This run uses the IHP SG13G2 PDK with a modified .lib file. The gates' delay, capacitance and power values were changed, so the results differ from those of the original IHP SG13G2. The other PDK files (.lef, .gds, wire RC) are unchanged.

--- src/rtl/lsu_mem_master_if.sv ---
// Load/store pipeline handshake plus the simple RAM port, bundled for lsu_mem_master.
// master: the LSU side. slave: the pipeline/RAM environment side.
interface lsu_mem_master_if;
   logic        req_valid_i;
   logic        req_wen_i;
   logic [63:0] req_addr_i;
   logic [63:0] req_wdata_i;
   logic [1:0]  req_size_i;
   logic        req_unsigned_i;
   logic        req_ready_o;

   logic        resp_valid_o;
   logic        resp_ready_i;
   logic [63:0] resp_rdata_o;
   logic        resp_err_o;

   logic [31:0] ram_raddr_o;
   logic        ram_ren_o;
   logic [63:0] ram_rdata_i;
   logic        ram_rready_i;

   logic [31:0] ram_waddr_o;
   logic [63:0] ram_wdata_o;
   logic [63:0] ram_wmask_o;
   logic        ram_wen_o;
   logic        ram_wready_i;
   logic        ram_bvalid_i;

   modport master (
      input  req_valid_i, req_wen_i, req_addr_i, req_wdata_i, req_size_i, req_unsigned_i,
      output req_ready_o,
      output resp_valid_o, resp_rdata_o, resp_err_o,
      input  resp_ready_i,
      output ram_raddr_o, ram_ren_o,
      input  ram_rdata_i, ram_rready_i,
      output ram_waddr_o, ram_wdata_o, ram_wmask_o, ram_wen_o,
      input  ram_wready_i, ram_bvalid_i
   );

   modport slave (
      output req_valid_i, req_wen_i, req_addr_i, req_wdata_i, req_size_i, req_unsigned_i,
      input  req_ready_o,
      input  resp_valid_o, resp_rdata_o, resp_err_o,
      output resp_ready_i,
      input  ram_raddr_o, ram_ren_o,
      output ram_rdata_i, ram_rready_i,
      input  ram_waddr_o, ram_wdata_o, ram_wmask_o, ram_wen_o,
      output ram_wready_i, ram_bvalid_i
   );
endinterface

--- src/rtl/lsu_mem_master.sv ---
// Single-outstanding LSU-to-RAM master: load response at accept+2, store at accept+3, fault at accept+1.
// Takes one request only in IDLE; holds the response until resp_ready_i; RAM waits bounded by TIMEOUT.
module lsu_mem_master #(
   parameter int TIMEOUT = 16
) (
   input  logic              clk,
   input  logic              rst,
   lsu_mem_master_if.master  bus
);

   localparam int CNT_W = $clog2(TIMEOUT + 1);

   typedef enum logic [2:0] {
      IDLE    = 3'd0,
      RD      = 3'd1,
      WR      = 3'd2,
      WR_RESP = 3'd3,
      RESP    = 3'd4
   } state_t;

   state_t           state_q, state_d;
   logic [CNT_W-1:0] cnt_q, cnt_d;
   logic [31:0]      addr_q;
   logic [63:0]      wdata_q;
   logic [63:0]      wmask_q;
   logic [1:0]       size_q;
   logic             uns_q;
   logic [63:0]      rdata_q, rdata_d;
   logic             err_q, err_d;

   logic             accept;
   logic             fault;
   logic             timeout;
   logic             req_ready;
   logic             resp_valid;
   logic             ren;
   logic             wen;
   logic [63:0]      mask_in;
   logic [63:0]      load_ext;

   // Only the low 2 GiB window above 0x8000_0000 is backed by RAM.
   assign fault   = (bus.req_addr_i[63:32] != 32'd0) || !bus.req_addr_i[31];
   assign timeout = (cnt_q == CNT_W'(TIMEOUT - 1));

   always_comb begin
      mask_in = 64'd0;
      case (bus.req_size_i)
         2'd0:    mask_in = 64'h0000_0000_0000_00FF;
         2'd1:    mask_in = 64'h0000_0000_0000_FFFF;
         2'd2:    mask_in = 64'h0000_0000_FFFF_FFFF;
         default: mask_in = 64'hFFFF_FFFF_FFFF_FFFF;
      endcase
   end

   // RAM returns data already aligned to the byte address, so only extension is needed.
   always_comb begin
      load_ext = 64'd0;
      case (size_q)
         2'd0: load_ext = uns_q ? {56'd0, bus.ram_rdata_i[7:0]}
                                : {{56{bus.ram_rdata_i[7]}}, bus.ram_rdata_i[7:0]};
         2'd1: load_ext = uns_q ? {48'd0, bus.ram_rdata_i[15:0]}
                                : {{48{bus.ram_rdata_i[15]}}, bus.ram_rdata_i[15:0]};
         2'd2: load_ext = uns_q ? {32'd0, bus.ram_rdata_i[31:0]}
                                : {{32{bus.ram_rdata_i[31]}}, bus.ram_rdata_i[31:0]};
         default: load_ext = bus.ram_rdata_i;
      endcase
   end

   always_comb begin
      state_d    = state_q;
      cnt_d      = '0;
      rdata_d    = rdata_q;
      err_d      = err_q;
      accept     = 1'b0;
      req_ready  = 1'b0;
      resp_valid = 1'b0;
      ren        = 1'b0;
      wen        = 1'b0;
      case (state_q)
         IDLE: begin
            req_ready = 1'b1;
            if (bus.req_valid_i) begin
               accept = 1'b1;
               if (fault) begin
                  state_d = RESP;
                  rdata_d = 64'd0;
                  err_d   = 1'b1;
               end else if (bus.req_wen_i) begin
                  state_d = WR;
               end else begin
                  state_d = RD;
               end
            end
         end
         RD: begin
            ren = 1'b1;
            if (bus.ram_rready_i) begin
               state_d = RESP;
               rdata_d = load_ext;
               err_d   = 1'b0;
            end else if (timeout) begin
               state_d = RESP;
               rdata_d = 64'd0;
               err_d   = 1'b1;
            end else begin
               cnt_d = cnt_q + CNT_W'(1);
            end
         end
         WR: begin
            if (bus.ram_wready_i) begin
               wen     = 1'b1;
               state_d = WR_RESP;
            end else if (timeout) begin
               state_d = RESP;
               rdata_d = 64'd0;
               err_d   = 1'b1;
            end else begin
               cnt_d = cnt_q + CNT_W'(1);
            end
         end
         WR_RESP: begin
            if (bus.ram_bvalid_i) begin
               state_d = RESP;
               rdata_d = 64'd0;
               err_d   = 1'b0;
            end else if (timeout) begin
               state_d = RESP;
               rdata_d = 64'd0;
               err_d   = 1'b1;
            end else begin
               cnt_d = cnt_q + CNT_W'(1);
            end
         end
         RESP: begin
            resp_valid = 1'b1;
            if (bus.resp_ready_i) begin
               state_d = IDLE;
            end
         end
         default: begin
            state_d = IDLE;
         end
      endcase
   end

   always_ff @(posedge clk or negedge rst) begin
      if (!rst) begin
         state_q <= IDLE;
         cnt_q   <= '0;
         rdata_q <= 64'd0;
         err_q   <= 1'b0;
      end else begin
         state_q <= state_d;
         cnt_q   <= cnt_d;
         rdata_q <= rdata_d;
         err_q   <= err_d;
      end
   end

   // Store data is masked at capture so the RAM port never sees bytes outside the access.
   always_ff @(posedge clk or negedge rst) begin
      if (!rst) begin
         addr_q  <= 32'd0;
         wdata_q <= 64'd0;
         wmask_q <= 64'd0;
         size_q  <= 2'd0;
         uns_q   <= 1'b0;
      end else if (accept) begin
         addr_q  <= bus.req_addr_i[31:0];
         wdata_q <= bus.req_wdata_i & mask_in;
         wmask_q <= mask_in;
         size_q  <= bus.req_size_i;
         uns_q   <= bus.req_unsigned_i;
      end
   end

   assign bus.req_ready_o  = req_ready;
   assign bus.resp_valid_o = resp_valid;
   assign bus.resp_rdata_o = rdata_q;
   assign bus.resp_err_o   = err_q;
   assign bus.ram_ren_o    = ren;
   assign bus.ram_raddr_o  = addr_q;
   assign bus.ram_wen_o    = wen;
   assign bus.ram_waddr_o  = addr_q;
   assign bus.ram_wdata_o  = wdata_q;
   assign bus.ram_wmask_o  = wmask_q;

endmodule

--- src/flat_wrapper.sv ---
// flat-port wrapper written by rule: the top's interface ports become plain ports
module lsu_mem_master_flat 
#(
   parameter int TIMEOUT = 16
)
  (clk, rst, bus_req_valid_i, bus_req_wen_i, bus_req_addr_i, bus_req_wdata_i, bus_req_size_i, bus_req_unsigned_i, bus_req_ready_o, bus_resp_valid_o, bus_resp_rdata_o, bus_resp_err_o, bus_resp_ready_i, bus_ram_raddr_o, bus_ram_ren_o, bus_ram_rdata_i, bus_ram_rready_i, bus_ram_waddr_o, bus_ram_wdata_o, bus_ram_wmask_o, bus_ram_wen_o, bus_ram_wready_i, bus_ram_bvalid_i);
  lsu_mem_master_if bus_i ();
  input  logic clk;
  input  logic rst;
  input wire logic [$bits(bus_i.req_valid_i)-1:0] bus_req_valid_i;
  input wire logic [$bits(bus_i.req_wen_i)-1:0] bus_req_wen_i;
  input wire logic [$bits(bus_i.req_addr_i)-1:0] bus_req_addr_i;
  input wire logic [$bits(bus_i.req_wdata_i)-1:0] bus_req_wdata_i;
  input wire logic [$bits(bus_i.req_size_i)-1:0] bus_req_size_i;
  input wire logic [$bits(bus_i.req_unsigned_i)-1:0] bus_req_unsigned_i;
  output wire logic [$bits(bus_i.req_ready_o)-1:0] bus_req_ready_o;
  output wire logic [$bits(bus_i.resp_valid_o)-1:0] bus_resp_valid_o;
  output wire logic [$bits(bus_i.resp_rdata_o)-1:0] bus_resp_rdata_o;
  output wire logic [$bits(bus_i.resp_err_o)-1:0] bus_resp_err_o;
  input wire logic [$bits(bus_i.resp_ready_i)-1:0] bus_resp_ready_i;
  output wire logic [$bits(bus_i.ram_raddr_o)-1:0] bus_ram_raddr_o;
  output wire logic [$bits(bus_i.ram_ren_o)-1:0] bus_ram_ren_o;
  input wire logic [$bits(bus_i.ram_rdata_i)-1:0] bus_ram_rdata_i;
  input wire logic [$bits(bus_i.ram_rready_i)-1:0] bus_ram_rready_i;
  output wire logic [$bits(bus_i.ram_waddr_o)-1:0] bus_ram_waddr_o;
  output wire logic [$bits(bus_i.ram_wdata_o)-1:0] bus_ram_wdata_o;
  output wire logic [$bits(bus_i.ram_wmask_o)-1:0] bus_ram_wmask_o;
  output wire logic [$bits(bus_i.ram_wen_o)-1:0] bus_ram_wen_o;
  input wire logic [$bits(bus_i.ram_wready_i)-1:0] bus_ram_wready_i;
  input wire logic [$bits(bus_i.ram_bvalid_i)-1:0] bus_ram_bvalid_i;
  assign bus_i.req_valid_i = bus_req_valid_i;
  assign bus_i.req_wen_i = bus_req_wen_i;
  assign bus_i.req_addr_i = bus_req_addr_i;
  assign bus_i.req_wdata_i = bus_req_wdata_i;
  assign bus_i.req_size_i = bus_req_size_i;
  assign bus_i.req_unsigned_i = bus_req_unsigned_i;
  assign bus_req_ready_o = bus_i.req_ready_o;
  assign bus_resp_valid_o = bus_i.resp_valid_o;
  assign bus_resp_rdata_o = bus_i.resp_rdata_o;
  assign bus_resp_err_o = bus_i.resp_err_o;
  assign bus_i.resp_ready_i = bus_resp_ready_i;
  assign bus_ram_raddr_o = bus_i.ram_raddr_o;
  assign bus_ram_ren_o = bus_i.ram_ren_o;
  assign bus_i.ram_rdata_i = bus_ram_rdata_i;
  assign bus_i.ram_rready_i = bus_ram_rready_i;
  assign bus_ram_waddr_o = bus_i.ram_waddr_o;
  assign bus_ram_wdata_o = bus_i.ram_wdata_o;
  assign bus_ram_wmask_o = bus_i.ram_wmask_o;
  assign bus_ram_wen_o = bus_i.ram_wen_o;
  assign bus_i.ram_wready_i = bus_ram_wready_i;
  assign bus_i.ram_bvalid_i = bus_ram_bvalid_i;
  lsu_mem_master #(.TIMEOUT(TIMEOUT)) u_core (.clk(clk), .rst(rst), .bus(bus_i));
endmodule
--- config.mk ---
export PLATFORM = ihp-sg13g2
export DESIGN_NAME = lsu_mem_master_flat
export DESIGN_NICKNAME = d
export VERILOG_FILES = /design/src/rtl/lsu_mem_master_if.sv /design/src/rtl/lsu_mem_master.sv /design/src/flat_wrapper.sv
export SDC_FILE = /design/constraint.sdc
export NUM_CORES = 1
export LEC_CHECK = 0
export BUFFER_PORTS_ARGS = -buffer_cell sg13g2_buf_2
export CORE_AREA = 20 20 192 195
export CTS_CLUSTER_DIAMETER = 150
export DETAILED_ROUTE_END_ITERATION = 12
export DIE_AREA = 0 0 212 215
export LIB_FILES = /design/modified/sg13g2_stdcell_typ_1p20V_25C.lib
export PLACE_DENSITY = 0.86
export RECOVER_POWER = 25
export SLEW_MARGIN = 40
export SYNTH_ARGS = -nofsm -noshare
export SYNTH_HDL_FRONTEND = slang
export SYNTH_SLANG_ARGS = --single-unit
--- constraint.sdc ---
create_clock -name clk -period 2.4 [get_ports clk]
set_input_delay 0.24 -clock clk [delete_from_list [all_inputs] [get_ports clk]]
set_output_delay 0.24 -clock clk [all_outputs]
set_load 0.02 [all_outputs]
--- ihp-sg13g2_excerpts/config.mk ---
# Some lines of ihp-sg13g2/config.mk
# A value set with ?= is a default, which the design's own settings replace.
export DONT_USE_CELLS += \
sg13g2_lgcp_1 \
sg13g2_sighold \
sg13g2_slgcp_1 \
sg13g2_dfrbp_2
export CORE_MARGIN ?= 17.5
export PLACE_DENSITY ?= 0.65
export MIN_ROUTING_LAYER    ?= Metal2
export MAX_ROUTING_LAYER    ?= Metal5
--- ihp-sg13g2_excerpts/tech.lef ---
# Some lines of ihp-sg13g2/lef/sg13g2_tech.lef
LAYER Metal1
  TYPE ROUTING ;
  DIRECTION HORIZONTAL ;
  PITCH 0.42 ;
  WIDTH 0.16 ;
END Metal1
LAYER Metal2
  TYPE ROUTING ;
  DIRECTION VERTICAL ;
  PITCH 0.48 ;
  WIDTH 0.20 ;
END Metal2
LAYER Metal3
  TYPE ROUTING ;
  DIRECTION HORIZONTAL ;
  PITCH 0.42 ;
  WIDTH 0.20 ;
END Metal3
LAYER Metal4
  TYPE ROUTING ;
  DIRECTION VERTICAL ;
  PITCH 0.48 ;
  WIDTH 0.20 ;
END Metal4
LAYER Metal5
  TYPE ROUTING ;
  DIRECTION HORIZONTAL ;
  PITCH 0.42 ;
  WIDTH 0.20 ;
END Metal5
# Some lines of ihp-sg13g2/lef/sg13g2_stdcell.lef
SITE CoreSite
  CLASS CORE ;
  SIZE 0.48 BY 3.78 ;
END CoreSite
--- ihp-sg13g2_excerpts/setRC.tcl ---
# Some lines of ihp-sg13g2/setRC.tcl
# Resistance in kohm and capacitance in pF, per um of wire. Final timing uses extracted values instead.
set_layer_rc -layer Metal2 -resistance 2.53519E-03 -capacitance 1.69121E-04
set_layer_rc -layer Metal3 -resistance 1.54329E-03 -capacitance 1.82832E-04
set_layer_rc -layer Metal4 -resistance 6.31424E-04 -capacitance 1.66454E-04
set_layer_rc -layer Metal5 -resistance 6.84051E-04 -capacitance 8.57431E-05
set_wire_rc -signal -resistance 2.07259E-03 -capacitance 1.73072E-04
set_wire_rc -clock -resistance 2.48603E-03 -capacitance 1.44812E-04
--- ihp-sg13g2_excerpts/modified/cells.lib ---
/* Modified .lib (not the original IHP SG13G2 values) */
/* An excerpt, not the whole library; the values are the modified ones that the flow read. Cells:
   for some kinds of gate, the type with the most instances after synthesis of run 1. Some cells of
   the worst setup path after synthesis of run 1 are included. Delay tables are given for some arcs
   of that path, cut to the rows and columns near its slews and loads. Of an arc's conditions, only
   those that set its delay on the path are kept. The other tables are samples, cut to their first
   index points. Other cells, attributes and tables are omitted. */
/* /design/modified/sg13g2_stdcell_typ_1p20V_25C.lib (modified) */
library (sg13g2_stdcell_typ_1p20V_25C) {
  delay_model : table_lookup;
  capacitive_load_unit (1,pf);
  leakage_power_unit : "1pW";
  time_unit : "1ns";
  voltage_unit : "1V";
  input_threshold_pct_fall : 50;
  input_threshold_pct_rise : 50;
  nom_voltage : 1.2;
  output_threshold_pct_fall : 50;
  output_threshold_pct_rise : 50;
  slew_lower_threshold_pct_fall : 20;
  slew_lower_threshold_pct_rise : 20;
  slew_upper_threshold_pct_fall : 80;
  slew_upper_threshold_pct_rise : 80;
  power_lut_template (POWER_7x7ds1) {
    variable_1 : input_transition_time;
    variable_2 : total_output_net_capacitance;
  }
  lu_table_template (TIMING_DELAY_7x7ds1) {
    variable_1 : input_net_transition;
    variable_2 : total_output_net_capacitance;
  }
  power_lut_template (passive_POWER_7x1ds1) {
    variable_1 : input_transition_time;
  }
  cell (sg13g2_a21o_1) {
    area : 12.7008;
    cell_leakage_power : 142.466;
    pin (X) {
      direction : "output";
      function : "((A1*A2)+B1)";
      timing () {
        related_pin : "A2";
        timing_sense : positive_unate;
        timing_type : combinational;
        when : "!B1";
        cell_rise (TIMING_DELAY_7x7ds1) {
          index_1 ("0.0186, 0.0966");
          index_2 ("0.001, 0.0234");
          values ( \
            "0.065212, 0.119564", \
            "0.0907915, 0.14547" \
          );
        }
      }
    }
    pin (A1) {
      direction : "input";
      capacitance : 0.00250017;
    }
    pin (A2) {
      direction : "input";
      capacitance : 0.00258275;
    }
    pin (B1) {
      direction : "input";
      capacitance : 0.0024211;
    }
  }
  cell (sg13g2_and2_1) {
    area : 9.072;
    cell_leakage_power : 119.721;
    pin (X) {
      direction : "output";
      function : "(A*B)";
      timing () {
        related_pin : "A";
        timing_sense : positive_unate;
        timing_type : combinational;
        cell_rise (TIMING_DELAY_7x7ds1) {
          index_1 ("0.0186, 0.0966, 0.174");
          index_2 ("0.001, 0.0234");
          values ( \
            "0.0735902, 0.149941", \
            "0.109321, 0.186752", \
            "0.132768, 0.211116" \
          );
        }
      }
    }
    pin (A) {
      direction : "input";
      capacitance : 0.00185607;
    }
    pin (B) {
      direction : "input";
      capacitance : 0.00185137;
    }
  }
  cell (sg13g2_buf_1) {
    area : 7.2576;
    cell_leakage_power : 120.246;
    pin (X) {
      direction : "output";
      function : "A";
      internal_power () {
        related_pin : "A";
        rise_power (POWER_7x7ds1) {
          index_1 ("0.0186, 0.0966");
          index_2 ("0.001, 0.0234");
          values ( \
            "0.00354294, 0.00379714", \
            "0.00337469, 0.00358305" \
          );
        }
      }
    }
    pin (A) {
      direction : "input";
      capacitance : 0.00212759;
    }
  }
  cell (sg13g2_buf_8) {
    area : 23.5872;
    pin (X) {
      direction : "output";
      function : "A";
      timing () {
        related_pin : "A";
        timing_sense : positive_unate;
        timing_type : combinational;
        cell_rise (TIMING_DELAY_7x7ds1) {
          index_1 ("0.0186, 0.0966");
          index_2 ("0.001, 0.1872");
          values ( \
            "0.0581052, 0.133859", \
            "0.0974256, 0.174403" \
          );
        }
      }
    }
    pin (A) {
      direction : "input";
      capacitance : 0.00805183;
    }
  }
  cell (sg13g2_dfrbpq_1) {
    area : 48.9888;
    cell_leakage_power : 439.044;
    pin (Q) {
      direction : "output";
      function : "IQ";
      timing () {
        related_pin : "CLK";
        timing_sense : non_unate;
        timing_type : rising_edge;
        cell_fall (TIMING_DELAY_7x7ds1) {
          index_1 ("0.0186, 0.0966, 0.174");
          index_2 ("0.001, 0.0234");
          values ( \
            "0.177428, 0.240486", \
            "0.220678, 0.283881", \
            "0.249754, 0.312923" \
          );
        }
      }
    }
    pin (CLK) {
      direction : "input";
      capacitance : 0.00213265;
      internal_power () {
        rise_power (passive_POWER_7x1ds1) {
          index_1 ("0.0186, 0.0966, 0.174");
          values ( \
            "0.00850604, 0.00820859, 0.00822891" \
          );
        }
      }
    }
    pin (D) {
      direction : "input";
      capacitance : 0.00109311;
    }
    pin (RESET_B) {
      direction : "input";
      capacitance : 0.00391673;
    }
    ff (IQ,IQN) {
      clear : "RESET_B'";
      clocked_on : "CLK";
      next_state : "D";
    }
  }
  cell (sg13g2_inv_1) {
    area : 5.4432;
    cell_leakage_power : 64.8933;
    pin (Y) {
      direction : "output";
      function : "!(A)";
      timing () {
        related_pin : "A";
        timing_sense : negative_unate;
        timing_type : combinational;
        cell_rise (TIMING_DELAY_7x7ds1) {
          index_1 ("0.0186, 0.0966, 0.174");
          index_2 ("0.001, 0.0234");
          values ( \
            "0.0213873, 0.0882928", \
            "0.0414267, 0.132474", \
            "0.0514377, 0.167471" \
          );
        }
      }
    }
    pin (A) {
      direction : "input";
      capacitance : 0.00237998;
    }
  }
  cell (sg13g2_mux2_1) {
    area : 18.144;
    cell_leakage_power : 342.411;
    pin (X) {
      direction : "output";
      function : "(!S*A0)+(S*A1)";
      timing () {
        related_pin : "A0";
        timing_sense : positive_unate;
        timing_type : combinational;
        cell_rise (TIMING_DELAY_7x7ds1) {
          index_1 ("0.0186, 0.0966");
          index_2 ("0.001, 0.0234, 0.039");
          values ( \
            "0.0987584, 0.187037, 0.242526", \
            "0.143152, 0.231846, 0.287456" \
          );
        }
      }
      internal_power () {
        related_pin : "S";
        rise_power (POWER_7x7ds1) {
          index_1 ("0.0186, 0.0966");
          index_2 ("0.001, 0.0234");
          values ( \
            "0.00526453, 0.00548527", \
            "0.00521155, 0.0054211" \
          );
        }
      }
    }
    pin (A0) {
      direction : "input";
      capacitance : 0.00258591;
    }
    pin (A1) {
      direction : "input";
      capacitance : 0.00268269;
    }
    pin (S) {
      direction : "input";
      capacitance : 0.00469679;
    }
  }
  cell (sg13g2_nand2_1) {
    area : 7.2576;
    cell_leakage_power : 129.181;
    pin (Y) {
      direction : "output";
      function : "!(A*B)";
    }
    pin (A) {
      direction : "input";
      capacitance : 0.00236646;
    }
    pin (B) {
      direction : "input";
      capacitance : 0.00244206;
    }
  }
  cell (sg13g2_nand3_1) {
    area : 9.072;
    pin (Y) {
      direction : "output";
      function : "!(A*B*C)";
      timing () {
        related_pin : "C";
        timing_sense : negative_unate;
        timing_type : combinational;
        cell_rise (TIMING_DELAY_7x7ds1) {
          index_1 ("0.0186, 0.0966, 0.174");
          index_2 ("0.001, 0.0234");
          values ( \
            "0.0229122, 0.0700027", \
            "0.0450801, 0.101902", \
            "0.0578742, 0.127895" \
          );
        }
      }
    }
    pin (A) {
      direction : "input";
      capacitance : 0.00236141;
    }
    pin (B) {
      direction : "input";
      capacitance : 0.00246778;
    }
    pin (C) {
      direction : "input";
      capacitance : 0.00244292;
    }
  }
  cell (sg13g2_nor2_1) {
    area : 7.2576;
    cell_leakage_power : 79.6066;
    pin (Y) {
      direction : "output";
      function : "!(A+B)";
    }
    pin (A) {
      direction : "input";
      capacitance : 0.00285824;
    }
    pin (B) {
      direction : "input";
      capacitance : 0.00274392;
    }
  }
  cell (sg13g2_nor3_2) {
    area : 16.3296;
    pin (Y) {
      direction : "output";
      function : "!(A+B+C)";
      timing () {
        related_pin : "A";
        timing_sense : negative_unate;
        timing_type : combinational;
        cell_rise (TIMING_DELAY_7x7ds1) {
          index_1 ("0.0186, 0.0966, 0.174");
          index_2 ("0.001, 0.0468");
          values ( \
            "0.0593473, 0.233336", \
            "0.0806568, 0.25659", \
            "0.0933087, 0.275067" \
          );
        }
      }
    }
    pin (A) {
      direction : "input";
      capacitance : 0.00541411;
    }
    pin (B) {
      direction : "input";
      capacitance : 0.00540669;
    }
    pin (C) {
      direction : "input";
      capacitance : 0.00523754;
    }
  }
  cell (sg13g2_o21ai_1) {
    area : 9.072;
    cell_leakage_power : 110.177;
    pin (Y) {
      direction : "output";
      function : "!((A1+A2)*B1)";
      timing () {
        related_pin : "A1";
        timing_sense : negative_unate;
        timing_type : combinational;
        cell_rise (TIMING_DELAY_7x7ds1) {
          index_1 ("0.0186, 0.0966, 0.174");
          index_2 ("0.001, 0.0234, 0.039");
          values ( \
            "0.0614942, 0.205737, 0.304505", \
            "0.0877204, 0.235549, 0.334578", \
            "0.104773, 0.261064, 0.360455" \
          );
        }
      }
    }
    pin (A1) {
      direction : "input";
      capacitance : 0.00262981;
    }
    pin (A2) {
      direction : "input";
      capacitance : 0.00260567;
    }
    pin (B1) {
      direction : "input";
      capacitance : 0.00250351;
    }
  }
  cell (sg13g2_or4_1) {
    area : 14.5152;
    cell_leakage_power : 103.01;
    pin (X) {
      direction : "output";
      function : "(A+B+C+D)";
      timing () {
        related_pin : "A";
        timing_sense : positive_unate;
        timing_type : combinational;
        cell_rise (TIMING_DELAY_7x7ds1) {
          index_1 ("0.0186, 0.0966, 0.174");
          index_2 ("0.001, 0.0234");
          values ( \
            "0.0655235, 0.133075", \
            "0.107311, 0.174714", \
            "0.136187, 0.204788" \
          );
        }
      }
    }
    pin (A) {
      direction : "input";
      capacitance : 0.00217379;
    }
    pin (B) {
      direction : "input";
      capacitance : 0.00209761;
    }
    pin (C) {
      direction : "input";
      capacitance : 0.00207009;
    }
    pin (D) {
      direction : "input";
      capacitance : 0.00200112;
    }
  }
  cell (sg13g2_xor2_1) {
    area : 14.5152;
    cell_leakage_power : 249.503;
    pin (X) {
      direction : "output";
      function : "(A^B)";
      timing () {
        related_pin : "A";
        timing_sense : non_unate;
        timing_type : combinational;
        cell_rise (TIMING_DELAY_7x7ds1) {
          index_1 ("0.0186, 0.0966");
          index_2 ("0.001, 0.0234, 0.039");
          values ( \
            "0.0657733, 0.213547, 0.314757", \
            "0.0978204, 0.250619, 0.352158" \
          );
        }
      }
    }
    pin (A) {
      direction : "input";
      capacitance : 0.00568782;
    }
    pin (B) {
      direction : "input";
      capacitance : 0.00508425;
    }
  }
}
Results with the modified .lib:
# Word level (Yosys, flattened, before mapping)
# Cells that the tools add are included.
[totals]
regBits = 236
in_bits = 203
out_inout_bits = 261
word_cells = 73
[op_classes]
add_sub_neg = 1
n_eq_ne = 13
n_mux = 40
bitwise_logic = 1
n_reduce_logical = 9
[ops]
columns = ["op", "count"]
rows = [
  ["$mux W64", 9],
  ["$pmux W64 S3", 2],
  ["$pmux W64 S4", 1],
  ["$and A64 B64 Y64", 1],
  ["$reduce_bool A32 Y1", 1],
  ["$mux W3", 7],
  ["$mux W5", 4],
  ["$pmux W3 S5", 1],
  ["$pmux W5 S3", 1],
  ["$mux W1", 13],
  ["$eq A3 B2 Y1 const B", 2],
  ["$ne A2 B2 Y1 const B", 3],
  ["$add A5 B1 Y5 const B", 1],
  ["$eq A5 B4 Y1 const B", 1],
  ["$eq A2 B1 Y1 const B", 2],
  ["$eq A2 B2 Y1 const B", 2],
  ["$logic_not A2 Y1", 2],
  ["$pmux W1 S4", 1],
  ["$reduce_and A4 Y1", 1],
  ["$reduce_bool A4 Y1", 1],
  ["$eq A3 B1 Y1 const B", 1],
  ["$eq A3 B3 Y1 const B", 1],
  ["$logic_not A3 Y1", 1],
  ["$mux W2", 1],
  ["other kinds (4)", 4],
]

# Logic depth before layout (Yosys ltp)
# Gate-level depths: netlist of run 1.
[logic_depth]
ltp_word = 5
mapped_depth = 9
ltp_nobuf = 5

# Worst setup path before layout of run 1
# No wires, ideal clock.
[synth_timing]
path_type = "register to register"
start = "register u_core.state_q[1]"
end = "register u_core.rdata_q[14] (netlist: u_core.bus.resp_rdata_o[14])"
setup_time_ps = 132
arrival_ps = 1074
required_time_ps = 2268
slack_ps = 1194
path_stages_with_launch = 10
path_buffers = 4
period_less_slack_ps = 1206
path_cell_list = "dfrbpq_1 -> buf_16 -> nor3_2 -> and2_1 -> nand4_1 -> nand3_1 -> buf_8 -> buf_16 -> buf_16 -> a21o_1"
[synth_via]
elab_chain_cells = 3
word_cells_on_any_way = 10
classes_between = "eq/ne: 6; mux: 1; reduce/logical: 3"
[synth_lines]
columns = ["element", "line_no", "text"]
rows = [
  ["start, declared", "lsu_mem_master.sv:21", "state_t state_q, state_d;"],
  ["start signal, assigned", "lsu_mem_master.sv:153", "state_q <= state_d;"],
  ["$eq A3 B1 Y1 (tied with other cells)", "lsu_mem_master.sv:79", "case (state_q)"],
  ["$reduce_bool A4 Y1 (no source line) (tied with other cells)", "--", ""],
  ["$reduce_and A4 Y1 (no source line)", "--", ""],
  ["end signal, assigned", "lsu_mem_master.sv:155", "rdata_q <= rdata_d;"],
  ["end, declared", "lsu_mem_master.sv:28", "logic [63:0] rdata_q, rdata_d;"],
]
# Several ways; a longest one is shown, not always the timed one.
# A chain may end at the register's enable or synchronous reset.

# Cells and area after synthesis of run 1, for the excerpt's cell types
[synth_cell_usage]
columns = ["cell", "count", "area_um2"]
rows = [
  ["dfrbpq_1", 175, 8573.0],
  ["buf_1", 122, 885.4],
  ["nand2_1", 105, 762.0],
  ["a21o_1", 66, 838.3],
  ["mux2_1", 47, 852.8],
  ["inv_1", 38, 206.8],
  ["o21ai_1", 35, 317.5],
  ["and2_1", 12, 108.9],
  ["nor2_1", 10, 72.6],
  ["nand3_1", 4, 36.3],
  ["or4_1", 3, 43.5],
  ["buf_8", 2, 47.2],
  ["nor3_2", 2, 32.7],
  ["xor2_1", 2, 29.0],
  ["types not in the excerpt (17)", 148, 1795.0],
  ["all cells", 771, 14601.0],
]

# Slew, load and delay along the worst setup path after synthesis of run 1
# No wires, ideal clock.
[synth_launch]
path_type = "register to register"
launch_clock_arrival_ns = 0.0000
[synth_arcs]
columns = ["cell", "arc", "edge_in_out", "input_transition_ns", "load_cap_pF", "arc_delay_ns", "out_arrival_ns"]
rows = [
  ["dfrbpq_1", "CLK->Q", "rise->fall", 0.0000, 0.0158, 0.2086, 0.2086],
  ["buf_16", "A->X", "fall->fall", 0.0653, 0.0245, 0.0931, 0.3018],
  ["nor3_2", "A->Y", "fall->rise", 0.0231, 0.0263, 0.1566, 0.4583],
  ["and2_1", "A->X", "rise->rise", 0.1675, 0.0051, 0.1452, 0.6036],
  ["nand4_1", "C->Y", "rise->fall", 0.0439, 0.0078, 0.1034, 0.7069],
  ["nand3_1", "C->Y", "fall->rise", 0.0924, 0.0082, 0.0619, 0.7689],
  ["buf_8", "A->X", "rise->rise", 0.0478, 0.0245, 0.0824, 0.8513],
  ["buf_16", "A->X", "rise->rise", 0.0281, 0.0946, 0.0823, 0.9336],
  ["buf_16", "A->X", "rise->rise", 0.0391, 0.0262, 0.0737, 1.0073],
  ["a21o_1", "A2->X", "rise->rise", 0.0224, 0.0011, 0.0666, 1.0740],
]
[synth_capture]
arrival_ns = 1.0740
required_time_ns = 2.2678
slack_ns = 1.1938

Results with the modified .lib:
==> flow_metrics.py, run 1 <==
metrics = {
    "cts": {
        "clockBufferDepth": 3,
        "h-tree-depth": 5,
        "clk_latency_ns": 0.38,
        "root_buffer": "buf_8",
        "cts_sinks": 175,
        "cts_buffers": 49,
        "ctsResizeCount": 0,
        "cts.clk_slew.worst_paths_ns": 0.03,
        "cts_tree": "built",
    },
    "synth": {
        "synth_cell_type_count": 31,
        "yosys_warnings": 1,
        "muxShareOfSynthArea_pct": 5.84,
        "synth.top_cell.area_share_pct": 58.7,
        "syn-instance-count": 771,
        "syn_area_per_cell_sq_um": 18.9,
        "ys_top_cells_by_area": "dfrbpq_1, buf_1, mux2_1",
        "synth-xor-area-share_pct": 0.298,
        "synth-compound-area-share_pct": 14.0,
        "synth_area_sq_um": 14600,
        "synth-seq-area-share_pct": 58.7,
        "synth-simple-area-share_pct": 9.59,
        "synth_comb_area_leader": "compound AO/OA/AOI/OAI gates",
        "synthesis.nets": 974,
        "synth-seq-cells": 175,
        "yosys.area.top_type": "dfrbpq_1",
    },
    "sta": {
        "drv_slew": 0,
        "slew-limit-headroom_pct": 90.4,
        "fin_skew_ns": 0.00696,
        "worst_slack_ns": 0.761,
        "fin_crit_sh_pct": 68.3,
        "drv_fanout": 1,
        "setup_tns_ns": 0,
        "holdWs_ns": 0.0254,
        "clock.fmax_mhz": 610,
        "rsz0062_at_grt": "no",
        "setup_viol": 0,
        "fin_crit_ns": 1.64,
        "hold_viol_final": 0,
        "worst_slew_pin_slew_ns": 0.242,
    },
    "placement": {
        "place_area_sq_um": 18100,
        "dp_hpwl_um": 33000,
        "port_buffers": 463,
        "globalplace.congestion": 0.664,
        "place_ws_ns": 0.723,
    },
    "worst_setup_path": {
        "slowest_stage": "dfrbpq_1",
        "critical_path_buf_inv_count": 4,
        "cp-start-kind": "flip-flop",
        "crit_top_cell": "buf_1",
        "end_kind": "output pin",
        "crit_type": "reg2out",
        "worst-path-max-fanout": 8,
        "crit_family": "buffers and inverters",
        "cp.arrival_ns": 1.40,
        "crit_chain": "buf_1 > buf_1 > buf_1 > buf_2",
        "max_stage_delay_ns": 0.27,
        "crit_required_ns": 2.16,
    },
    "detailed_routing": {
        "post_drt_wl_per_cell_um": 31.8,
        "drt_iter0_drc": 409,
        "drtAntennaViolNets": 0,
        "wl_um": 39900,
        "drcViolationCount": 0,
        "drtPass1Iterations": 5,
        "via_count": 7049,
        "via_per_inst": 5.61,
    },
    "global_route": {
        "grt_pass1_wl_um": 57200,
        "antenna_found_initial": 0,
        "grt.total_usage_pct": 11.3,
        "grt_pass1_vias": 7350,
        "grt_max_degree": 17,
        "grt-ovfl-total": 0,
    },
    "floorplan": {
        "fp.dieW_um": 212,
        "die_y_um": 215,
        "rows": 45,
        "die_area_sq_um": 45600,
        "ios": 464,
        "tap_cells": 0,
        "initial_core_util_pct": 50.0,
        "coreArea_sq_um": 29200,
    },
    "layout": {
        "area_growth_syn_to_layout_pct": 35.2,
        "nNetsFinal": 1446,
        "antennaDiodeCount": 0,
        "final_cell_area_sq_um": 19700,
        "nFillCells": 1277,
        "drive_gt1_share_pct": 41.2,
    },
    "pwr": {
        "leakage_nw": 913,
        "power_frac_seq_pct": 51.4,
        "swShare_pct": 26.4,
        "intPower_w": 0.00493,
        "p_clk_share_pct": 31.4,
        "vdd_drop_max_v": 0.0130,
        "powerDensity_nw_per_um2": 340,
        "combPwrFrac_pct": 17.2,
        "p_switching_w": 0.00177,
    },
    "status": {
        "violations": "max-fanout violations",
        "status": "complete, but fails checks",
    },
    "worst_hold_path": {
        "hold_path.class": "in2reg",
    },
    "flow_run": {
        "drv_cap": 0,
    },
}
==> layout by cell type, fill, tap and decap left out, types with 33 or more instances in the layout <==
cell / instances
buf_1: 115
o21ai_1: 35
nand2_1: 105
inv_1: 38
dfrbpq_1: 175
buf_2: 465
mux2_1: 47
a21oi_1: 57
a21o_1: 66
buf_8: 33
a22oi_1: 34
==> tightest hold or removal path: stages <==
cell     delay [ns]
buf_2          0.06
nand2_1        0.02
o21ai_1        0.04
==> repair_timing <==
action                                  CTS  global route
hold buffers                              3             1
endpoints found under the setup margin    0             0
setup buffers                             0             0
hold endpoints to repair                  3             1
==> worst paths after layout <==
check	from	slack, ns	depth (start not counted)	end
hold / removal	bus_req_wdata_i[9]	0.03	3	u_core.bus.ram_wdata_o[9]
min in group asynchronous	rst	0.30	2	u_core.bus.resp_rdata_o[16]
hold reg to reg	u_core.cnt_q[4]	0.29	2	u_core.cnt_q[4]
setup / recovery	u_core.bus.ram_wmask_o[31]	0.76	4	bus_ram_wmask_o[23]
setup reg to reg	u_core.state_q[1]	0.81	9	u_core.bus.resp_rdata_o[17]
max in group asynchronous	rst	1.34	5	u_core.bus.resp_rdata_o[29]
==> power groups by stage <==
| stage | registers, W | logic, W | clock network [W] |
|---|---|---|---|
| final | 0.00345 | 0.00115 | 0.00211 |
| after detailed placement | 0.00346 | 0.00115 | 0 |
| after global routing | 0.00347 | 0.00125 | 0.00225 |
| after floorplan | 0.00360 | 0.000536 | 0 |
| after CTS | 0.00345 | 0.00116 | 0.00213 |
| after global placement | 0.00346 | 0.00112 | 0 |
==> synth_stat cells (all sizes together) <==
master,count
dfrbpq,175
nand2b,7
inv,38
o21ai,35
a22oi,34
mux2,47
nand3,4
or2,3
and4,2
xor2,2
and3,1
nor4,5
and2,12
a21oi,57
buf,148
a21o,66
nor2,10
nand2,105
nand4,3
or4,3
nor3,6
nor2b,3
or3,1
nand3b,3
xnor2,1
==> metal layers <==
| layer | wire length, um | global-route usage (%) | vias up | part of all wire (%) |
|---|---|---|---|---|
| Metal5 | 0 | 0 | - | 0 |
| Metal3 | 19500 | 19.3 | 159 | 49 |
| Metal1 | - | - | 3602 | - |
| Metal4 | 913 | 0.129 | 0 | 2.3 |
| Metal2 | 19400 | 26.6 | 3288 | 49 |
==> through the flow <==
step / util (%) / std cells / total power, W
floorplan: - / 771 / 0.00413
global placement: 61.8 / 1188 / 0.00458
detailed placement: 61.8 / 1188 / 0.00461
CTS: 67.5 / 1255 / 0.00673
global route: 67.5 / 1256 / 0.00697
finish: 67.5 / 1256 / 0.00670
==> final cells by class <==
type / instances / area [sq um] / area share [%]
flip-flops and latches: 175 / 8570 / 43.4
clock buffers: 64 / 1610 / 8.17
repair buffers: 569 / 5010 / 25.4
inverters: 38 / 207 / 1.05
multi-input cells: 410 / 4340 / 22.0
==> cells by family (layout without fill, tap and decap cells) <==
family,Yosys count,in the layout
simple gates,168,168
flops,175,175
xor+xnor,3,3
mux,47,47
buf+inv,186,671
compound gates,192,192
==> state kept, by name, summed over array words and instances (netlist names) <==
name / cells
u_core.uns_q: 1
u_core.state_q: 3
u_core.bus.ram_raddr_o: 32
u_core.bus.ram_wmask_o: 4
u_core.cnt_q: 5
u_core.bus.resp_err_o: 1
u_core.size_q: 1
u_core.bus.ram_wdata_o: 64
u_core.bus.resp_rdata_o: 64
(Power assumes the default switching activity.)
==> run 2, diff against run 1 <==
- CORE_AREA: 20 20 192 195 -> 20 20 198 201
- DIE_AREA: 0 0 212 215 -> 0 0 218 221
- PLACE_DENSITY: 0.86 -> 0.81
- clock period: 2.4 -> 1.7 ns (I/O delays scaled with it)
Results with the modified .lib:
==> run 2 against run 1 <==
Compared with the run above: register-to-register slack worse by 0.53 ns; hold slack worse by 0.0076 ns; global-route usage increased by 0.57 points; sequential power rose by 41%; final area up 7.7%; the run still ends with max-fanout violations unresolved; wire length is 13% higher; combinational power increased by 55%; critical path depth up 5; die area grew 5.7%; critical path type is now reg2reg; cell count is 7.7% higher.
==> flow_metrics.py, run 2 (synthesis results as in run 1) <==
metrics = {
    "status": {
        "status": "complete, but fails checks",
        "violations": "max-fanout violations",
    },
    "worst_setup_path": {
        "critical_path_buf_inv_count": 5,
        "r2r-start": "u_core.state_q[0]",
        "worst-path-max-fanout": 8,
        "crit_required_ns": 1.94,
        "r2r_cells": 9,
        "cp.arrival_ns": 1.66,
        "crit_chain": "buf_1 > inv_1 > nor3_1 > nand2_1 > buf_8 > buf_2 > buf_1 > a21oi_1 > a21o_1",
        "slowest_stage": "dfrbpq_1",
        "end_kind": "flip-flop",
        "rrSetupSlack_ns": 0.28,
        "crit_type": "reg2reg",
        "regToRegEndpoint": "u_core.bus.resp_rdata_o[22]",
        "crit_family": "buffers and inverters",
        "crit_top_cell": "buf_1",
        "cp-start-kind": "flip-flop",
        "max_stage_delay_ns": 0.24,
    },
    "cts": {
        "cts_setup_buffers": 0,
        "clockBufferDepth": 3,
        "cts_tree": "built",
        "clk_latency_ns": 0.38,
        "root_buffer": "buf_8",
        "h-tree-depth": 5,
        "cts_buffers": 49,
        "cts_sinks": 175,
        "cts.clk_slew.worst_paths_ns": 0.03,
    },
    "layout": {
        "area_growth_syn_to_layout_pct": 45.7,
        "drive_gt1_share_pct": 38.8,
        "antennaDiodeCount": 0,
        "mostFrequentLayoutCell": "buf_2",
        "utilization_pct": 67.4,
        "most-common-layout-cells": "buf_2, dfrbpq_1, buf_1, nand2_1, dlygate4sd3_1",
        "nNetsFinal": 1543,
    },
    "global_route": {
        "grt_pass1_vias": 8075,
        "grt_pass1_wl_um": 63700,
        "antenna_found_initial": 0,
        "grt_max_degree": 17,
        "grt-ovfl-total": 0,
        "grt.total_usage_pct": 11.9,
    },
    "sta": {
        "hold_viol_final": 0,
        "setup_viol": 0,
        "drv_slew": 0,
        "fin_crit_sh_pct": 83.3,
        "rsz0062_at_grt": "no",
        "fin_skew_ns": 0.00452,
        "worst_slew_pin_slew_ns": 0.253,
        "clock.fmax_mhz": 706,
        "slew-limit-headroom_pct": 89.9,
        "setup_tns_ns": 0,
        "drv_fanout": 1,
        "fin_crit_ns": 1.42,
    },
    "floorplan": {
        "die_y_um": 221,
        "initial_core_util_pct": 46.3,
        "tap_cells": 0,
        "coreArea_sq_um": 31600,
        "rows": 47,
        "fp.dieW_um": 218,
        "die_area_sq_um": 48200,
        "ios": 464,
    },
    "pwr": {
        "combPwrFrac_pct": 18.4,
        "leakage_nw": 1020,
        "swShare_pct": 27.3,
        "powerDensity_nw_per_um2": 455,
        "p_clk_share_pct": 31.3,
        "p_switching_w": 0.00264,
        "power_frac_seq_pct": 50.4,
        "vdd_drop_max_v": 0.00566,
        "intPower_w": 0.00704,
    },
    "detailed_routing": {
        "drt_iter0_drc": 524,
        "post_drt_wl_per_cell_um": 33.2,
        "drtPass1Iterations": 4,
        "drtAntennaViolNets": 0,
        "via_count": 7805,
        "via_per_inst": 5.77,
        "wl_um": 45000,
        "drcViolationCount": 0,
    },
    "flow_run": {
        "drv_cap": 0,
    },
    "placement": {
        "port_buffers": 463,
        "globalplace.congestion": 0.653,
        "dp_hpwl_um": 32600,
    },
    "worst_hold_path": {
        "whs_path_depth": 4,
        "hold_end": "u_core.bus.resp_rdata_o[16]",
        "hold_path.class": "in2reg",
        "hold_start": "bus_ram_rdata_i[16]",
    },
}
-- run 2: changes by cell type in the layout (fill, tap and decap cells not counted), sizes merged --
cell	previous run	this run
dlygate4sd3	4	89
buf	629	641
-- run 2: power by group through the flow --
stage               registers, W  logic (W)  clock network, W
global placement         0.00488    0.00160                 0
global route             0.00491    0.00191           0.00322
floorplan                0.00508   0.000757                 0
detailed placement       0.00488    0.00164                 0
finish                   0.00488    0.00178           0.00303
CTS                      0.00485    0.00172           0.00302
-- run 2: cell type report --
type	instances	area, sq um
fill	1324	10300
timing repair buffer	666	6540
inverter	38	207
sequential	175	8570
clock buffer	64	1610
multi-input combinational	410	4340
-- run 2: per-layer routing --
layer	GRT usage (%)	wire [um]	vias up
Metal2	28.4	21900	3740
Metal4	0.983	2080	0
Metal1	-	-	3796
Metal3	19.3	21000	269
Metal5	0	0	-
-- run 2: worst max path at each step --
stage / endpoint / cells after the start / start
after floorplan: u_core.bus.resp_rdata_o[14] / 9 / u_core.state_q[1]
after global placement: u_core.bus.resp_rdata_o[63] / 8 / bus_req_addr_i[59]
after detailed placement: u_core.bus.resp_rdata_o[22] / 9 / u_core.state_q[0]
after CTS: u_core.bus.resp_rdata_o[22] / 9 / u_core.state_q[0]
after global routing: u_core.bus.resp_rdata_o[22] / 9 / u_core.state_q[0]
final: u_core.bus.resp_rdata_o[22] / 9 / u_core.state_q[0]
-- run 2: worst register-to-register path, stage delays in order (launching register included) --
cell and delay (ns):
dfrbpq_1 0.24, buf_1 0.15, inv_1 0.06, nor3_1 0.15, nand2_1 0.19, buf_8 0.14, buf_2 0.08, buf_1 0.13
a21oi_1 0.09, a21o_1 0.06
-- run 2: what timing repair did --
action | in CTS | in global routing
hold buffers | 81 | 8
resized for setup | 0 | 0
endpoints found under the hold margin | 80 | 8
-- run 2: through the flow --
stage	total power, W	cells	hold WS [ns]	setup slack [ns]	cell area, sq um
final	0.00968	1353	0.0178	0.283	21300
after global routing	0.0100	1353	-0.00164	0.137	21300
after CTS	0.00959	1345	0.0000849	0.283	21200
after detailed placement	0.00652	1200	0.273	0.303	18200
after global placement	0.00648	1199	0.270	0.338	18200
after floorplan	0.00583	771	0.251	0.494	14600
==> run 3, diff against run 2 <==
- ABC_AREA: not set -> 1
- CORE_AREA: 20 20 198 201 -> 20 20 221 224
- DIE_AREA: 0 0 218 221 -> 0 0 241 244
- PLACE_DENSITY: 0.81 -> 0.78
- clock period: 1.7 -> 1.1 ns (I/O delays scaled with it)
Results with the modified .lib:
==> run 3 against run 2 <==
Compared with the run above: the run ends with negative hold slack, max-fanout violations, negative setup slack unresolved; maximum frequency increased by 14%; highest routed layer is now Metal5; clock power is 60% higher; final area rose by 29%; clock-buffer cell count unchanged; non-clock buffer count rose by 161; sequential share of layout area shrank 9.0 points; via count is 44% higher; combinational power increased to 4.8 times the previous value.
==> flow_metrics.py, run 3 <==
metrics = {
    "status": {
        "status": "complete, but fails checks",
        "violations": "negative hold slack, max-fanout violations, negative setup slack",
    },
    "worst_setup_path": {
        "worst-path-max-fanout": 7,
        "cp.arrival_ns": 1.47,
        "critical_path_buf_inv_count": 3,
        "rrSetupSlack_ns": -0.14,
        "max_stage_delay_ns": 0.27,
        "r2r_cells": 7,
        "r2r-start": "u_core.state_q[0]",
        "crit_type": "reg2reg",
        "crit_family": "buffers and inverters",
        "regToRegEndpoint": "u_core.bus.ram_wdata_o[7]",
        "cp-start-kind": "flip-flop",
        "slowest_stage": "mux2_1",
        "crit_required_ns": 1.33,
        "crit_chain": "nor2_1 > nand2_2 > nor2_2 > buf_4 > buf_8 > buf_2 > mux2_1",
        "end_kind": "flip-flop",
    },
    "synth": {
        "syn-instance-count": 1203,
        "yosys.area.top_type": "dfrbpq_1",
        "synth-seq-cells": 175,
        "synth_cell_type_count": 23,
        "synthesis.nets": 1406,
        "synth_area_sq_um": 17900,
        "ys_top_cells_by_area": "dfrbpq_1, nand2_1, nand3_1",
        "synth.top_cell.area_share_pct": 48.0,
        "ys.flop_type": "dfrbpq_1",
        "syn_area_per_cell_sq_um": 14.8,
        "yosys_warnings": 1,
        "post-synth-top-count-cell": "nand2_1",
        "synthTopCellsByCount": "nand2_1, dfrbpq_1, nand3_1, inv_1, buf_1",
        "synth-seq-area-share_pct": 48.0,
    },
    "detailed_routing": {
        "drtAntennaViolNets": 0,
        "via_count": 11251,
        "wl_metal4_um": 4690,
        "wl_metal2_um": 31500,
        "post_drt_wl_per_cell_um": 33.4,
        "drtPass1Iterations": 6,
        "via_per_inst": 5.84,
        "wl_um": 64400,
        "drcViolationCount": 0,
        "wl_metal3_um": 28100,
        "drt_iter0_drc": 1026,
    },
    "pwr": {
        "p_switching_w": 0.00858,
        "p_clk_share_pct": 21.4,
        "swShare_pct": 37.9,
        "vdd_drop_max_v": 0.0111,
        "powerDensity_nw_per_um2": 825,
        "intPower_w": 0.0140,
        "power_frac_seq_pct": 40.8,
        "combPwrFrac_pct": 37.9,
        "leakage_nw": 1330,
    },
    "global_route": {
        "grt-ovfl-total": 0,
        "grt_pass1_vias": 11007,
        "antenna_found_initial": 0,
        "grt_max_degree": 17,
        "grt.total_usage_pct": 13.4,
        "grt_pass1_wl_um": 88000,
    },
    "sta": {
        "slew-limit-headroom_pct": 87.9,
        "fin_crit_sh_pct": 113,
        "fin_skew_ns": 0.0231,
        "hold_viol_final": 1,
        "clock.fmax_mhz": 806,
        "rsz0062_at_grt": "yes",
        "worst_slack_ns": -0.141,
        "drv_slew": 0,
        "worst_slew_pin_slew_ns": 0.304,
        "holdWs_ns": -0.00395,
        "drv_fanout": 1,
        "setup_viol": 142,
        "fin_crit_ns": 1.24,
    },
    "placement": {
        "dp_hpwl_um": 41600,
        "port_buffers": 463,
        "place_ws_ns": -0.0419,
        "globalplace.congestion": 0.686,
        "place_area_sq_um": 22000,
    },
    "layout": {
        "drive_gt1_share_pct": 37.8,
        "most-common-layout-cells": "buf_2, nand2_1, dfrbpq_1, dlygate4sd3_1, nand3_1",
        "antennaDiodeCount": 0,
        "final_cell_area_sq_um": 27400,
        "nNetsFinal": 2117,
        "area_growth_syn_to_layout_pct": 53.5,
        "mostFrequentLayoutCell": "buf_2",
    },
    "worst_hold_path": {
        "whs_path_depth": 6,
        "hold_path.class": "in2reg",
        "hold_end": "u_core.state_q[1]",
        "hold_start": "bus_req_addr_i[62]",
    },
    "floorplan": {
        "coreArea_sq_um": 40200,
        "rows": 53,
        "fp.dieW_um": 241,
        "ios": 464,
        "tap_cells": 0,
        "die_area_sq_um": 58800,
        "initial_core_util_pct": 44.4,
        "die_y_um": 244,
    },
    "cts": {
        "h-tree-depth": 5,
        "cts.clk_slew.worst_paths_ns": 0.03,
        "cts_buffers": 49,
        "clockBufferDepth": 3,
        "root_buffer": "buf_8",
        "cts_sinks": 175,
        "cts_tree": "built",
        "clk_latency_ns": 0.39,
    },
    "flow_run": {
        "drv_cap": 0,
    },
}
-- run 3: changes by cell type after synthesis, sizes merged, moves of 7 or more --
cell / previous run / this run
nand2: 105 / 414
nand3: 4 / 144
inv: 38 / 115
a21o: 66 / 0
a21oi: 57 / 5
o21ai: 35 / 87
a22oi: 34 / 0
nor2: 10 / 39
buf: 148 / 167
and2: 12 / 0
mux2: 47 / 40
-- run 3: area by class of cell --
class	instances	area [sq um]
Multi-Input combinational cell	746	6680
Fill cell	1776	12800
Inverter	115	646
Timing Repair Buffer	827	9890
Sequential cell	175	8580
Clock buffer	64	1610
-- run 3: power groups by stage --
stage	clock [W]	combinational, W	sequential [W]
floorplan	0	0.00355	0.00969
global placement	0	0.00684	0.00897
detailed placement	0	0.00703	0.00900
CTS	0.00471	0.00772	0.00897
global route	0.00510	0.00910	0.00929
finish	0.00484	0.00856	0.00923
-- run 3: stage by stage --
stage	setup TNS (ns)	power [W]	instances	hold WS (ns)	util, %
detailed placement	-0.976	0.0160	1674	0.285	54.9
global route	-10.04	0.0235	1927	-0.00625	68.2
global placement	-0.338	0.0158	1673	0.283	54.8
finish	-6.48	0.0226	1927	-0.00395	68.2
CTS	-2.04	0.0214	1906	0.00354	66.7
floorplan	0	0.0132	1203	0.199	-
-- run 3: worst max path at each step --
stage	cells after the start	endpoint	slack, ns	startpoint
5_1_grt	7	u_core.bus.ram_wdata_o[7]	-0.13	u_core.state_q[0]
2_1_floorplan	12	u_core.bus.resp_rdata_o[56]	0.03	u_core.bus.ram_wmask_o[31]
6_report	7	u_core.bus.ram_wdata_o[7]	-0.14	u_core.state_q[0]
3_3_place_gp	6	u_core.bus.ram_raddr_o[28]	-0.02	u_core.state_q[0]
3_5_place_dp	6	u_core.bus.ram_raddr_o[28]	-0.04	u_core.state_q[0]
4_1_cts	5	bus_ram_ren_o	-0.05	u_core.state_q[1]
-- run 3: logic make-up after synthesis --
family / Yosys count / share of synthesized area (%)
compound gates: 92 / 4.67
flops: 175 / 48.0
mux: 40 / 4.06
simple gates: 614 / 28.4
buf+inv: 282 / 14.9
-- run 3: timing repair --
action | 4_1_cts | 5_1_grt
resized for setup | 66 | 47
gates cloned | 0 | 0
endpoints found under the hold margin | 143 | 8
hold buffers | 151 | 8
endpoints found under the setup margin | 93 | 184
setup buffers | 18 | 19
pin swaps | 32 | 15
-- run 3: worst min-delay path, cell delays in order --
cell and delay (ns):
buf_2 0.07, nor2_1 0.03, nand3_1 0.02, nor2_1 0.03, nand4_1 0.03, a21oi_1 0.04
-- run 3: layer usage --
layer,vias up,GRT usage (%),share of wire (%)
Metal2,5346,33.4,49
Metal1,5268,-,-
Metal5,-,0,0.21
Metal4,18,0.872,7.3
Metal3,619,20.7,44
